$ cat config.mk
export PLATFORM = ihp-sg13g2
export DESIGN_NAME = dll_trunc_index_ctrl
export DESIGN_NICKNAME = d
export VERILOG_FILES = /design/src/rtl/dll_trunc_index_ctrl.sv
export SDC_FILE = /design/constraint.sdc
export NUM_CORES = 1
export LEC_CHECK = 0
export BUFFER_PORTS_ARGS = -buffer_cell sg13g2_buf_2
export CORE_UTILIZATION = 55
export DETAILED_ROUTE_END_ITERATION = 12
export HOLD_SLACK_MARGIN = 0.02
export PLACE_DENSITY = 0.79
export SYNTH_ARGS = -nofsm -noshare
export SYNTH_HDL_FRONTEND = slang
export SYNTH_SLANG_ARGS = --single-unit
export TNS_END_PERCENT = 100
$ cat constraint.sdc
create_clock -name clk -period 2.2 [get_ports clk]
set_input_delay 0.33 -clock clk [delete_from_list [all_inputs] [get_ports clk]]
set_output_delay 0.33 -clock clk [all_outputs]
set_load 0.1 [all_outputs]
$ cat src/rtl/dll_trunc_index_ctrl.sv
// Closed-loop truncation-index controller: tracks peak leading-one position of accumulator dumps per window
// and steers index_out (fast attack, slow decay). Optional override via DLL_TRUNC_INDEX_FORCE_EN.
module dll_trunc_index_ctrl #(
    parameter int INPUT_WIDTH  = 36,
    parameter int OUTPUT_WIDTH = 11,
    parameter int INDEX_WIDTH  = 6,
    parameter int WINDOW_LOG2  = 3,
    parameter int HEADROOM     = 1,
    parameter int INDEX_INIT   = 20
) (
    input  logic                   clk,
    input  logic                   reset_n,
    input  logic                   clear,
    input  logic                   acc_valid,
    input  logic [INPUT_WIDTH-1:0] acc_in,
`ifdef DLL_TRUNC_INDEX_FORCE_EN
    input  logic                   force_en,
    input  logic [INDEX_WIDTH-1:0] force_index,
`endif
    output logic [INDEX_WIDTH-1:0] index_out,
    output logic                   index_update,
    output logic [7:0]             clip_count,
    output logic [INDEX_WIDTH-1:0] window_peak
);

    localparam logic [INDEX_WIDTH-1:0] IDX_LO   = INDEX_WIDTH'(OUTPUT_WIDTH - 1);
    localparam logic [INDEX_WIDTH-1:0] IDX_HI   = INDEX_WIDTH'(INPUT_WIDTH - 1);
    localparam logic [INDEX_WIDTH-1:0] IDX_INIT = INDEX_WIDTH'(INDEX_INIT);
    localparam logic [INDEX_WIDTH:0]   IDX_LO_W = {1'b0, IDX_LO};
    localparam logic [INDEX_WIDTH:0]   IDX_HI_W = {1'b0, IDX_HI};
    localparam logic [INDEX_WIDTH:0]   TGT_OFS  = (INDEX_WIDTH+1)'(1 + HEADROOM);
    localparam logic [INDEX_WIDTH:0]   DECAY_GAP = (INDEX_WIDTH+1)'(2);

    function automatic logic [INDEX_WIDTH-1:0] lead_one(input logic [INPUT_WIDTH-2:0] v);
        logic [INDEX_WIDTH-1:0] pos;
        pos = '0;
        for (int i = 0; i < INPUT_WIDTH - 1; i++) begin
            if (v[i]) pos = INDEX_WIDTH'(i);
        end
        return pos;
    endfunction

    logic                   s1_valid_q, s1_valid_d;
    logic [INDEX_WIDTH-1:0] s1_p_q, s1_p_d;
    logic [WINDOW_LOG2-1:0] win_cnt_q, win_cnt_d;
    logic [INDEX_WIDTH-1:0] max_q, max_d;
    logic [7:0]             clip_acc_q, clip_acc_d;
    logic [INDEX_WIDTH-1:0] index_q, index_d;
    logic                   index_update_q, index_update_d;
    logic [7:0]             clip_count_q, clip_count_d;
    logic [INDEX_WIDTH-1:0] window_peak_q, window_peak_d;

    logic [INPUT_WIDTH-2:0] low_bits;
    logic [INPUT_WIDTH-2:0] mag;
    logic                   clip_hit;
    logic [INDEX_WIDTH-1:0] max_new;
    logic [7:0]             clip_new;
    logic                   win_last;
    logic [INDEX_WIDTH:0]   target_raw;
    logic [INDEX_WIDTH:0]   target_w;
    logic [INDEX_WIDTH:0]   index_w;

    // Stage 1: magnitude (most-negative input saturates) and its leading-one position
    always_comb begin
        low_bits = acc_in[INPUT_WIDTH-2:0];
        mag      = low_bits;
        if (acc_in[INPUT_WIDTH-1]) begin
            if (low_bits == '0) mag = '1;
            else                mag = (INPUT_WIDTH-1)'(~low_bits + 1'b1);
        end
        s1_valid_d = acc_valid & ~clear;
        s1_p_d     = lead_one(mag);
    end

    // Stage 2: window statistics and index adaptation
    always_comb begin
        clip_hit = (s1_p_q >= index_q);
        max_new  = (s1_p_q > max_q) ? s1_p_q : max_q;
        clip_new = (clip_acc_q == 8'hFF) ? 8'hFF : clip_acc_q + {7'd0, clip_hit};
        win_last = s1_valid_q && (win_cnt_q == '1);

        target_raw = {1'b0, max_new} + TGT_OFS;
        target_w   = target_raw;
        if (target_raw < IDX_LO_W) target_w = IDX_LO_W;
        if (target_raw > IDX_HI_W) target_w = IDX_HI_W;
        index_w = {1'b0, index_q};

        win_cnt_d      = win_cnt_q;
        max_d          = max_q;
        clip_acc_d     = clip_acc_q;
        index_d        = index_q;
        index_update_d = 1'b0;
        clip_count_d   = clip_count_q;
        window_peak_d  = window_peak_q;

        if (s1_valid_q) begin
            win_cnt_d = win_cnt_q + 1'b1;
            if (win_last) begin
                index_update_d = 1'b1;
                window_peak_d  = max_new;
                clip_count_d   = clip_new;
                max_d          = '0;
                clip_acc_d     = '0;
                if (target_w > index_w) begin
                    index_d = INDEX_WIDTH'(target_w);
                end else if ((target_w + DECAY_GAP) <= index_w) begin
                    index_d = index_q - 1'b1;
                end
            end else begin
                max_d      = max_new;
                clip_acc_d = clip_new;
            end
        end

`ifdef DLL_TRUNC_INDEX_FORCE_EN
        if (force_en) begin
            if (force_index < IDX_LO)      index_d = IDX_LO;
            else if (force_index > IDX_HI) index_d = IDX_HI;
            else                           index_d = force_index;
        end
`endif

        if (clear) begin
            win_cnt_d      = '0;
            max_d          = '0;
            clip_acc_d     = '0;
            index_d        = IDX_INIT;
            index_update_d = 1'b0;
            clip_count_d   = '0;
            window_peak_d  = '0;
        end
    end

    always_ff @(posedge clk or negedge reset_n) begin
        if (!reset_n) begin
            s1_valid_q     <= 1'b0;
            s1_p_q         <= '0;
            win_cnt_q      <= '0;
            max_q          <= '0;
            clip_acc_q     <= '0;
            index_q        <= IDX_INIT;
            index_update_q <= 1'b0;
            clip_count_q   <= '0;
            window_peak_q  <= '0;
        end else begin
            s1_valid_q     <= s1_valid_d;
            s1_p_q         <= s1_p_d;
            win_cnt_q      <= win_cnt_d;
            max_q          <= max_d;
            clip_acc_q     <= clip_acc_d;
            index_q        <= index_d;
            index_update_q <= index_update_d;
            clip_count_q   <= clip_count_d;
            window_peak_q  <= window_peak_d;
        end
    end

    assign index_out    = index_q;
    assign index_update = index_update_q;
    assign clip_count   = clip_count_q;
    assign window_peak  = window_peak_q;

endmodule
==> results of run 1 <==
## logic make-up after synthesis
logic type             synth area share
AO/OA/AOI/OAI                     0.252
XOR/XNOR                         0.0243
buffers and inverters            0.0957
flip-flops                        0.264
multiplexers                     0.0130
AND/OR/NAND/NOR                   0.351
## worst min-delay path by stage
| stage | cells past startpoint | to |
|---|---|---|
| global route | 2 | s1_valid_q |
| detailed placement | 2 | clip_acc_q[7] |
| finish | 2 | window_peak[3] |
| global placement | 2 | clip_acc_q[7] |
| floorplan | 2 | clip_acc_q[7] |
| CTS | 2 | window_peak[3] |
## through the flow
step / instances / cell area (µm²)
floorplan: 711 / 8360
CTS: 875 / 9670
global route: 882 / 9780
global placement: 838 / 9320
detailed placement: 838 / 9320
finish: 882 / 9780
## what timing repair did
| action | 4_1_cts | 5_1_grt |
|---|---|---|
| gates resized for setup | 9 | 14 |
| endpoints found under the setup margin | 6 | 8 |
| setup buffers | 25 | 8 |
| pin swaps | 13 | 18 |
## sequential cells by signal (all words and copies together), names as in the netlist
register	count
window_peak	6
max_q	6
s1_p_q	6
win_cnt_q	3
clip_acc_q	8
s1_valid_q	1
clip_count	8
index_out	6
index_update	1
## where the power goes
part | switching (µW) | internal (µW)
clock network | 182 | 155
registers | 16.6 | 1130
logic | 280 | 196
total | 479 | 1480
## layout by cell type, fill, tap and decap left out, drive strengths merged
master | Yosys | layout
dfrbpq | 45 | 45
nor2b | 12 | 12
a221oi | 17 | 17
or3 | 4 | 4
nand3 | 34 | 34
nand2 | 63 | 63
xnor2 | 8 | 8
nor2 | 81 | 81
a21o | 21 | 21
buf | 66 | 234
and4 | 3 | 3
or2 | 24 | 24
nand4 | 19 | 19
nand2b | 22 | 22
and2 | 17 | 17
nor4 | 9 | 9
xor2 | 6 | 6
nand3b | 6 | 6
inv | 41 | 44
nor3 | 26 | 26
o21ai | 89 | 89
a22oi | 24 | 24
and3 | 9 | 9
mux2 | 6 | 6
a21oi | 58 | 58
or4 | 1 | 1
## area by class of cell
| class | instances | area, µm² | area share |
|---|---|---|---|
| clock buffers | 9 | 131 | 0.0134 |
| flip-flops and latches | 45 | 2220 | 0.227 |
| multi-input cells | 559 | 5410 | 0.553 |
| repair buffers | 225 | 1770 | 0.181 |
| inverters | 41 | 230 | 0.0236 |
| clock inverters | 3 | 16.3 | 0.00167 |
## metal layers
metal / share of wire / vias up / track usage / wire (µm)
Metal3: 0.38 / 324 / 0.140 / 7220
Metal1: - / 2840 / - / -
Metal4: 0.081 / 4 / 0.00312 / 1510
Metal2: 0.53 / 2484 / 0.278 / 10000
Metal5: 0.00059 / - / 0 / 11
## worst reg2reg max path, stage by stage (launching register included)
cell and delay, ns:
dfrbpq_2 0.19, nor2b_2 0.11, a221oi_1 0.06, a22oi_1 0.16, buf_2 0.13, nand3_1 0.14, a221oi_1 0.20, a221oi_1 0.15
buf_1 0.10, a21o_1 0.13, o21ai_1 0.14, buf_2 0.12, a221oi_1 0.08, nor4_2 0.20, nand2b_2 0.17, nand4_1 0.13
o21ai_1 0.07
==> results.sh, run 1 <==
export IMPL_outcome="complete, but fails checks"
export IMPL_violations="setup timing"
export IMPL_drive_gt1_frac=0.127
export IMPL_syn_cell_area_um2=8360
export IMPL_synth_main_ff_cell="dfrbpq_1"
export IMPL_p_leak_uw=0.358
export IMPL_critical_path_required_ns=2.29
export IMPL_utilization=0.658
export IMPL_h_tree_depth=3
export IMPL_die_area_um2=25100
export IMPL_first_iter_violations=452
export IMPL_wl_um=18700
export IMPL_fmax_mhz=419
export IMPL_cts_hold_buf=0
export IMPL_syn_to_final_growth_pct=17.0
export IMPL_grt_overflow=0
export IMPL_grt_usage=0.101
export IMPL_finalPower_uw=1960
export IMPL_finalHoldViolations=0
export IMPL_num_vias=5652
export IMPL_antenna_cells=0
export IMPL_postRouteAntennaNets=0
export IMPL_endpoint_kind="register"
export IMPL_ys_warn_count=1
export IMPL_cp_startpoint="max_q[1]"
export IMPL_cts_buffers=9
export IMPL_tns_ns=-0.928
export IMPL_core_area_um2=14900
export IMPL_tapCellCount=0
export IMPL_worst_hold_slack_ns=0.249
export IMPL_hpwl_um=14800
export IMPL_clock_latency_ns=0.22
export IMPL_synth_top_cells_by_area="dfrbpq_1 (26%), o21ai_1 (9.7%), nor2_1 (6.9%), a21oi_1 (6.3%), nand2_1 (5.5%)"
export IMPL_fin_nets=921
export IMPL_synthCells=711
export IMPL_critPathLaunchType="register"
export IMPL_slew_headroom=0.874
export IMPL_post_route_period_util=1.08
export IMPL_rr_startpoint="max_q[1]"
export IMPL_initial_utilization=0.562
export IMPL_seq_area_frac_synth=0.264
export IMPL_synth_top_area_frac=0.264
export IMPL_root_buffer="buf_4"
export IMPL_via_per_inst=6.41
export IMPL_period_minus_slack_ns=2.38
export IMPL_grt_max_degree=9
export IMPL_grt_pass1_vias=5284
export IMPL_antenna_found_initial=0
export IMPL_path_buf_inv=3
export IMPL_ys_types=36
export IMPL_drcViolationCount=0
export IMPL_die_x_um=158
export IMPL_cts_sinks=45
export IMPL_critPathTopFamily="compound AO/OA/AOI/OAI gates"
export IMPL_cp_max_fo=4
export IMPL_min_delay_start="clear"
export IMPL_rrSetupSlack_ns=-0.18
export IMPL_clk_path_buf_depth=2
export IMPL_p_per_area_nw_per_um2=200
export IMPL_slew_violations=0
export IMPL_ff2ff_path_depth=16
export IMPL_critPathKind="reg -> reg"
export IMPL_num_fill_cells=813
export IMPL_io_buffers=60
export IMPL_cp_depth=16
export IMPL_rsz0062_at_grt="yes"
export IMPL_rows=32
export IMPL_crit_path_frequent_cell="a221oi_1"
export IMPL_num_io_pins=61
export IMPL_hold_path_class="in -> reg"
export IMPL_tightest_slew_ns=0.316
export IMPL_slowest_delay_ns=0.20
export IMPL_yosys_area_top_type="dfrbpq_1"
export IMPL_synth_avg_cell_area_um2=11.8
export IMPL_endpoint="index_out[3]"
export IMPL_vdd_drop_max_mv=4.50
export IMPL_synth_seq_cells=45
export IMPL_place_gp_congestion=0.520
export IMPL_yosysMostFrequentCell="o21ai_1"
export IMPL_drtPass1Iterations=5
export IMPL_post_place_ws_ns=-0.185
export IMPL_drv_fanout=0
export IMPL_path_clk_slew_ns=0.05
export IMPL_arrival_ns=2.47
export IMPL_maxCapViolCount=0
export IMPL_cts_tree="done"
export IMPL_die_h_um=158
export IMPL_path_cells="nor2b_2 > a221oi_1 > a22oi_1 > buf_2 > nand3_1 > a221oi_1 > a221oi_1 > buf_1 > a21o_1 > o21ai_1 > buf_2 > a221oi_1 > nor4_2 > nand2b_2 > nand4_1 > o21ai_1"
export IMPL_layout_setup_ws_ns=-0.184
export IMPL_wl_per_cell_um=21.3
export IMPL_setup_violations=6
export IMPL_ys_top_cells_by_count="o21ai_1 (89), nor2_1 (80), nand2_1 (63), a21oi_1 (58), buf_1 (48)"
export IMPL_grt_pass1_wl_um=30700
export IMPL_slowest_stage="a221oi_1"
export IMPL_synth_fp_nets=751
export IMPL_r2r_end="index_out[3]"
export IMPL_skew_ns=0.00865
(Power assumes the default switching activity.)
==> run 2, diff against run 1 <==
--- a/config.mk
+++ b/config.mk
@@ -8,8 +8,8 @@
 export BUFFER_PORTS_ARGS = -buffer_cell sg13g2_buf_2
 export CORE_UTILIZATION = 55
 export DETAILED_ROUTE_END_ITERATION = 12
-export HOLD_SLACK_MARGIN = 0.02
 export PLACE_DENSITY = 0.79
+export SETUP_SLACK_MARGIN = 0.4
 export SYNTH_ARGS = -nofsm -noshare
 export SYNTH_HDL_FRONTEND = slang
 export SYNTH_SLANG_ARGS = --single-unit
==> run 2 against run 1 <==
Against the previous run:
- the flow still finishes with violations (setup timing)
- critical path type unchanged
- cell count is 2.3% lower
- core utilization is 0.99 points higher
- non-clock buffer count is 24 lower
- first-iteration DRC count is 13% lower
- highest routed layer is now Metal4
- combinational power hardly changed
- design area is 1.5% higher
- largest cell class unchanged
- register-to-register slack better by 0.04 ns
- fmax is 1.9% higher
- sequential power hardly changed
==> results.sh, run 2 (synthesis gave the netlist of run 1 again) <==
export IMPL_fmax_mhz=427
export IMPL_core_area_um2=14900
export IMPL_critPathKind="reg -> reg"
export IMPL_h_tree_depth=3
export IMPL_wl_um=18900
export IMPL_num_io_pins=61
export IMPL_slew_headroom=0.871
export IMPL_initial_utilization=0.562
export IMPL_clk_path_buf_depth=2
export IMPL_drcViolationCount=0
export IMPL_drive_gt1_frac=0.174
export IMPL_setup_violations=6
export IMPL_final_common_cell="buf_1"
export IMPL_finalHoldViolations=0
export IMPL_arrival_ns=2.43
export IMPL_layout_setup_ws_ns=-0.140
export IMPL_tightest_slew_ns=0.323
export IMPL_endpoint_kind="register"
export IMPL_root_buffer="buf_4"
export IMPL_period_minus_slack_ns=2.34
export IMPL_clock_latency_ns=0.23
export IMPL_finalPower_uw=1980
export IMPL_grt_overflow=0
export IMPL_antenna_cells=0
export IMPL_first_iter_violations=392
export IMPL_place_gp_congestion=0.492
export IMPL_rrSetupSlack_ns=-0.14
export IMPL_postRouteAntennaNets=0
export IMPL_num_vias=5544
export IMPL_path_buf_inv=6
export IMPL_slowest_stage="dfrbpq_2"
export IMPL_vdd_drop_max_mv=5.38
export IMPL_critPathLaunchType="register"
export IMPL_drtPass1Iterations=5
export IMPL_wl_metal2_um=10200
export IMPL_cp_max_fo=4
export IMPL_cts_buffers=9
export IMPL_rows=32
export IMPL_rsz0062_at_grt="yes"
export IMPL_path_cells="nor2b_2 > a221oi_1 > a22oi_1 > buf_2 > buf_1 > buf_1 > buf_1 > a21o_1 > a22oi_1 > o21ai_1 > nand4_1 > buf_1 > nor2_1 > a221oi_1 > nor4_2 > buf_2 > nand2b_2 > nand2_1 > o21ai_1"
export IMPL_syn_to_final_growth_pct=18.8
export IMPL_metal4_wirelength_um=1180
export IMPL_maxCapViolCount=0
export IMPL_grt_pass1_vias=5232
export IMPL_drv_fanout=0
export IMPL_die_x_um=158
export IMPL_cts_tree="done"
export IMPL_die_area_um2=25100
export IMPL_slowest_delay_ns=0.19
export IMPL_antenna_found_initial=0
export IMPL_post_route_period_util=1.06
export IMPL_critPathTopFamily="compound AO/OA/AOI/OAI gates"
export IMPL_dr_wl_metal3_um=7500
export IMPL_cts_hold_buf=0
export IMPL_tapCellCount=0
export IMPL_skew_ns=0.00854
export IMPL_io_buffers=60
export IMPL_grt_pass1_wl_um=30900
export IMPL_p_per_area_nw_per_um2=200
export IMPL_p_leak_uw=0.355
export IMPL_outcome="complete, but fails checks"
export IMPL_tns_ns=-0.667
export IMPL_grt_usage=0.102
export IMPL_slew_violations=0
export IMPL_grt_max_degree=9
export IMPL_crit_path_frequent_cell="buf_1"
export IMPL_path_clk_slew_ns=0.05
export IMPL_via_per_inst=6.43
export IMPL_layout_common_cells="buf_1 (124), o21ai_1 (89), nor2_1 (75)"
export IMPL_fin_nets=897
export IMPL_violations="setup timing"
export IMPL_critical_path_required_ns=2.29
export IMPL_hold_path_class="in -> reg"
export IMPL_wl_per_cell_um=22.0
export IMPL_hpwl_um=14900
export IMPL_cts_sinks=45
export IMPL_die_h_um=158
## run 2: path summary, 6_finish.rpt
check / to / from / depth (start not counted)
min in group asynchronous: index_out[3] / reset_n / 1
max in group asynchronous: clip_acc_q[1] / reset_n / 3
hold / removal: s1_valid_q / acc_valid / 2
setup reg to reg: index_out[1] / max_q[1] / 19
setup / recovery: index_out[1] / max_q[1] / 19
hold reg to reg: clip_count[4] / clip_count[4] / 2
## run 2: area by class of cell
class	instances	area [µm²]
Clock inverter	3	16.3
Inverter	41	230
Clock buffer	13	160
Multi-Input combinational cell	559	5560
Sequential cell	45	2220
Timing Repair Buffer	201	1740
Fill cell	789	4930
## run 2: routing by layer
metal / share of wire / track usage
Metal5: 0 / 0
Metal2: 0.54 / 0.272
Metal3: 0.40 / 0.146
Metal4: 0.062 / 0.00238
## run 2: repair_timing
action | in CTS | in global routing
pin swaps | 27 | 25
resized for setup | 25 | 31
setup buffers | 19 | 18
setup endpoints to repair | 15 | 21
## run 2: where the power goes
part	switching (µW)	total [µW]	internal, µW
Combinational	278	477	198
Clock	184	359	175
Sequential	17.8	1150	1130
## run 2: worst register-to-register path: cells and delay by family (launching register included)
kind                   cells  stage delay (ns)
and+or+nand+nor            6             0.65
AOI/OAI and AO/OA          7             0.77
DFF                        1             0.19
buffers and inverters      6             0.61
## run 2: per-stage QoR
stage | worst slack, ns | hold slack (ns) | cells | util | cell area [µm²]
floorplan | 0.0545 | 0.272 | 711 | - | 8540
global placement | -0.0795 | 0.289 | 809 | 0.619 | 9210
detailed placement | -0.0945 | 0.291 | 809 | 0.619 | 9210
CTS | -0.0360 | 0.245 | 844 | 0.650 | 9650
global route | -0.278 | 0.229 | 862 | 0.668 | 9930
finish | -0.140 | 0.254 | 862 | 0.668 | 9930
==> run 3, diff against run 2 <==
--- a/config.mk
+++ b/config.mk
@@ -6,9 +6,9 @@
 export NUM_CORES = 1
 export LEC_CHECK = 0
 export BUFFER_PORTS_ARGS = -buffer_cell sg13g2_buf_2
-export CORE_UTILIZATION = 55
+export CORE_UTILIZATION = 61
 export DETAILED_ROUTE_END_ITERATION = 12
-export PLACE_DENSITY = 0.79
+export PLACE_DENSITY = 0.83
 export SETUP_SLACK_MARGIN = 0.4
 export SYNTH_ARGS = -nofsm -noshare
 export SYNTH_HDL_FRONTEND = slang
==> constraint.sdc (replaced) <==
create_clock -name clk -period 2.8 [get_ports clk]
set_input_delay 0.42 -clock clk [delete_from_list [all_inputs] [get_ports clk]]
set_output_delay 0.42 -clock clk [all_outputs]
set_load 0.1 [all_outputs]
==> run 3 against run 2 <==
Against the previous run:
- the run now ends clean
- critical path type unchanged
- cell count shrank 7.3%
- critical path depth decreased by 4
- die area down 7.7%
- clock skew is 0.0030 ns lower
- largest power group unchanged
- non-clock buffer count is 59 lower
- combinational power down 28%
- global-route usage about the same
==> results.sh, run 3 (synthesis gave the netlist of run 1 again) <==
export IMPL_cts_sinks=45
export IMPL_utilization=0.694
export IMPL_critPathKind="reg -> reg"
export IMPL_first_iter_violations=394
export IMPL_slew_violations=0
export IMPL_p_int_uw=1140
export IMPL_vdd_drop_max_mv=3.14
export IMPL_comb_power_share=0.227
export IMPL_place_gp_congestion=0.502
export IMPL_p_per_area_nw_per_um2=164
export IMPL_setup_violations=0
export IMPL_grt_pass1_wl_um=29100
export IMPL_maxCapViolCount=0
export IMPL_drtPass1Iterations=5
export IMPL_cts_tree="done"
export IMPL_die_x_um=152
export IMPL_hold_path_class="reg -> reg"
export IMPL_via_per_inst=6.82
export IMPL_metal4_wirelength_um=1360
export IMPL_critical_path_required_ns=2.89
export IMPL_swShare=0.240
export IMPL_die_area_um2=23100
export IMPL_cts_buffers=9
export IMPL_root_buffer="buf_4"
export IMPL_hpwl_um=13800
export IMPL_dr_wl_metal3_um=7520
export IMPL_grt_usage=0.102
export IMPL_path_clk_slew_ns=0.05
export IMPL_final_common_cell="o21ai_1"
export IMPL_postRouteAntennaNets=0
export IMPL_tapCellCount=0
export IMPL_power_share_sequential=0.601
export IMPL_outcome="finished clean"
export IMPL_min_delay_start="clip_acc_q[7]"
export IMPL_syn_to_final_growth_pct=9.77
export IMPL_rrSetupSlack_ns=0.30
export IMPL_antenna_cells=0
export IMPL_slew_headroom=0.859
export IMPL_ff2ff_path_depth=15
export IMPL_cp_max_fo=7
export IMPL_switching_power_uw=361
export IMPL_die_h_um=152
export IMPL_grt_overflow=0
export IMPL_tightest_slew_ns=0.352
export IMPL_post_route_period_util=0.892
export IMPL_clk_path_buf_depth=2
export IMPL_layout_common_cells="o21ai_1 (89), nor2_1 (78), buf_2 (72)"
export IMPL_critPathLaunchType="register"
export IMPL_endpoint_kind="register"
export IMPL_r2r_end="index_out[2]"
export IMPL_fmax_mhz=400
export IMPL_wl_per_cell_um=22.8
export IMPL_wl_metal2_um=9320
export IMPL_rr_startpoint="max_q[0]"
export IMPL_fin_nets=838
export IMPL_wl_um=18200
export IMPL_cts_hold_buf=0
export IMPL_drcViolationCount=0
export IMPL_period_minus_slack_ns=2.50
export IMPL_core_area_um2=13200
export IMPL_rows=30
export IMPL_finalHoldViolations=0
export IMPL_drv_fanout=0
export IMPL_skew_ns=0.00559
export IMPL_num_io_pins=61
export IMPL_min_to="clip_acc_q[7]"
export IMPL_arrival_ns=2.59
export IMPL_num_vias=5453
export IMPL_drive_gt1_frac=0.143
export IMPL_initial_utilization=0.632
export IMPL_clockPowerShare=0.172
export IMPL_io_buffers=60
export IMPL_antenna_found_initial=0
export IMPL_tns_ns=0
export IMPL_holdPathStages=2
export IMPL_rsz0062_at_grt="yes"
export IMPL_clock_latency_ns=0.23
export IMPL_num_fill_cells=706
export IMPL_p_leak_uw=0.291
export IMPL_h_tree_depth=3
export IMPL_grt_pass1_vias=5003
export IMPL_grt_max_degree=9
## run 3: changes by cell type in the layout (fill, tap and decap cells not counted), moves of 3 or more
| cell | change |
|---|---|
| a21oi_1 | +11 |
| a21oi_2 | -11 |
| buf_1 | -55 |
| buf_4 | -3 |
| nand2_1 | +5 |
| nand2_2 | -5 |
| nor2_1 | +3 |
| nor2_2 | -3 |
| nor3_1 | +5 |
| nor3_2 | -5 |
| nor4_1 | +3 |
| nor4_2 | -3 |
## run 3: per-stage QoR
step           cells  hold WS (ns)  cell area (µm²)  power, µW  setup slack (ns)
2_1_floorplan    711         0.272             8360       1140             0.550
3_3_place_gp     751         0.286             8670       1200             0.158
3_5_place_dp     751         0.295             8670       1210             0.141
4_1_cts          775         0.308             8910       1470             0.406
5_1_grt          799         0.318             9180       1570             0.147
6_report         799         0.309             9180       1510             0.302
## run 3: worst max path at each step
| stage | slack, ns | cells past startpoint | startpoint | to |
|---|---|---|---|---|
| 3_3_place_gp | 0.16 | 14 | acc_in[1] | s1_p_q[0] |
| 2_1_floorplan | 0.55 | 14 | acc_in[3] | s1_p_q[0] |
| 5_1_grt | 0.15 | 15 | max_q[0] | index_out[2] |
| 6_report | 0.30 | 15 | max_q[0] | index_out[2] |
| 4_1_cts | 0.41 | 17 | s1_p_q[4] | index_out[2] |
| 3_5_place_dp | 0.14 | 14 | acc_in[1] | s1_p_q[0] |
## run 3: metal layers
layer | global-route usage | vias to the layer above | part of all wire
Metal2 | 0.267 | 2492 | 0.51
Metal1 | - | 2678 | -
Metal5 | 0 | - | 0.00055
Metal3 | 0.153 | 279 | 0.41
Metal4 | 0.00177 | 4 | 0.075
## run 3: final cells by class
type	instances	area, µm²	area share
Inverter	41	232	0.0253
Clock buffer	9	131	0.0142
Sequential cell	45	2220	0.242
Multi-Input combinational cell	559	5400	0.588
Timing Repair Buffer	142	1180	0.128
Clock inverter	3	16.3	0.00178
## run 3: critical path, stage by stage (launching register included)
cell	delay, ns
dfrbpq_1	0.22
nand2b_2	0.13
a221oi_1	0.08
a22oi_1	0.10
buf_2	0.15
nand3_1	0.19
a221oi_1	0.23
a221oi_1	0.14
a21o_1	0.17
o21ai_1	0.20
a221oi_1	0.14
nor4_2	0.18
buf_2	0.13
nand2b_2	0.10
nand4_1	0.13
o21ai_1	0.07
## run 3: power by group through the flow
stage	Sequential (µW)	Clock (µW)	Combinational (µW)
final	904	259	342
after global routing	905	291	374
after floorplan	908	0	231
after global placement	911	0	291
after detailed placement	912	0	302
after CTS	901	264	310
## run 3: what timing repair did
| item | 4_1_cts | 5_1_grt |
|---|---|---|
| setup buffers | 12 | 24 |
| gates resized for setup | 1 | 29 |
| setup endpoints to repair | 7 | 9 |
| pin swaps | 7 | 22 |
| endpoints found under the hold margin | 0 | 0 |
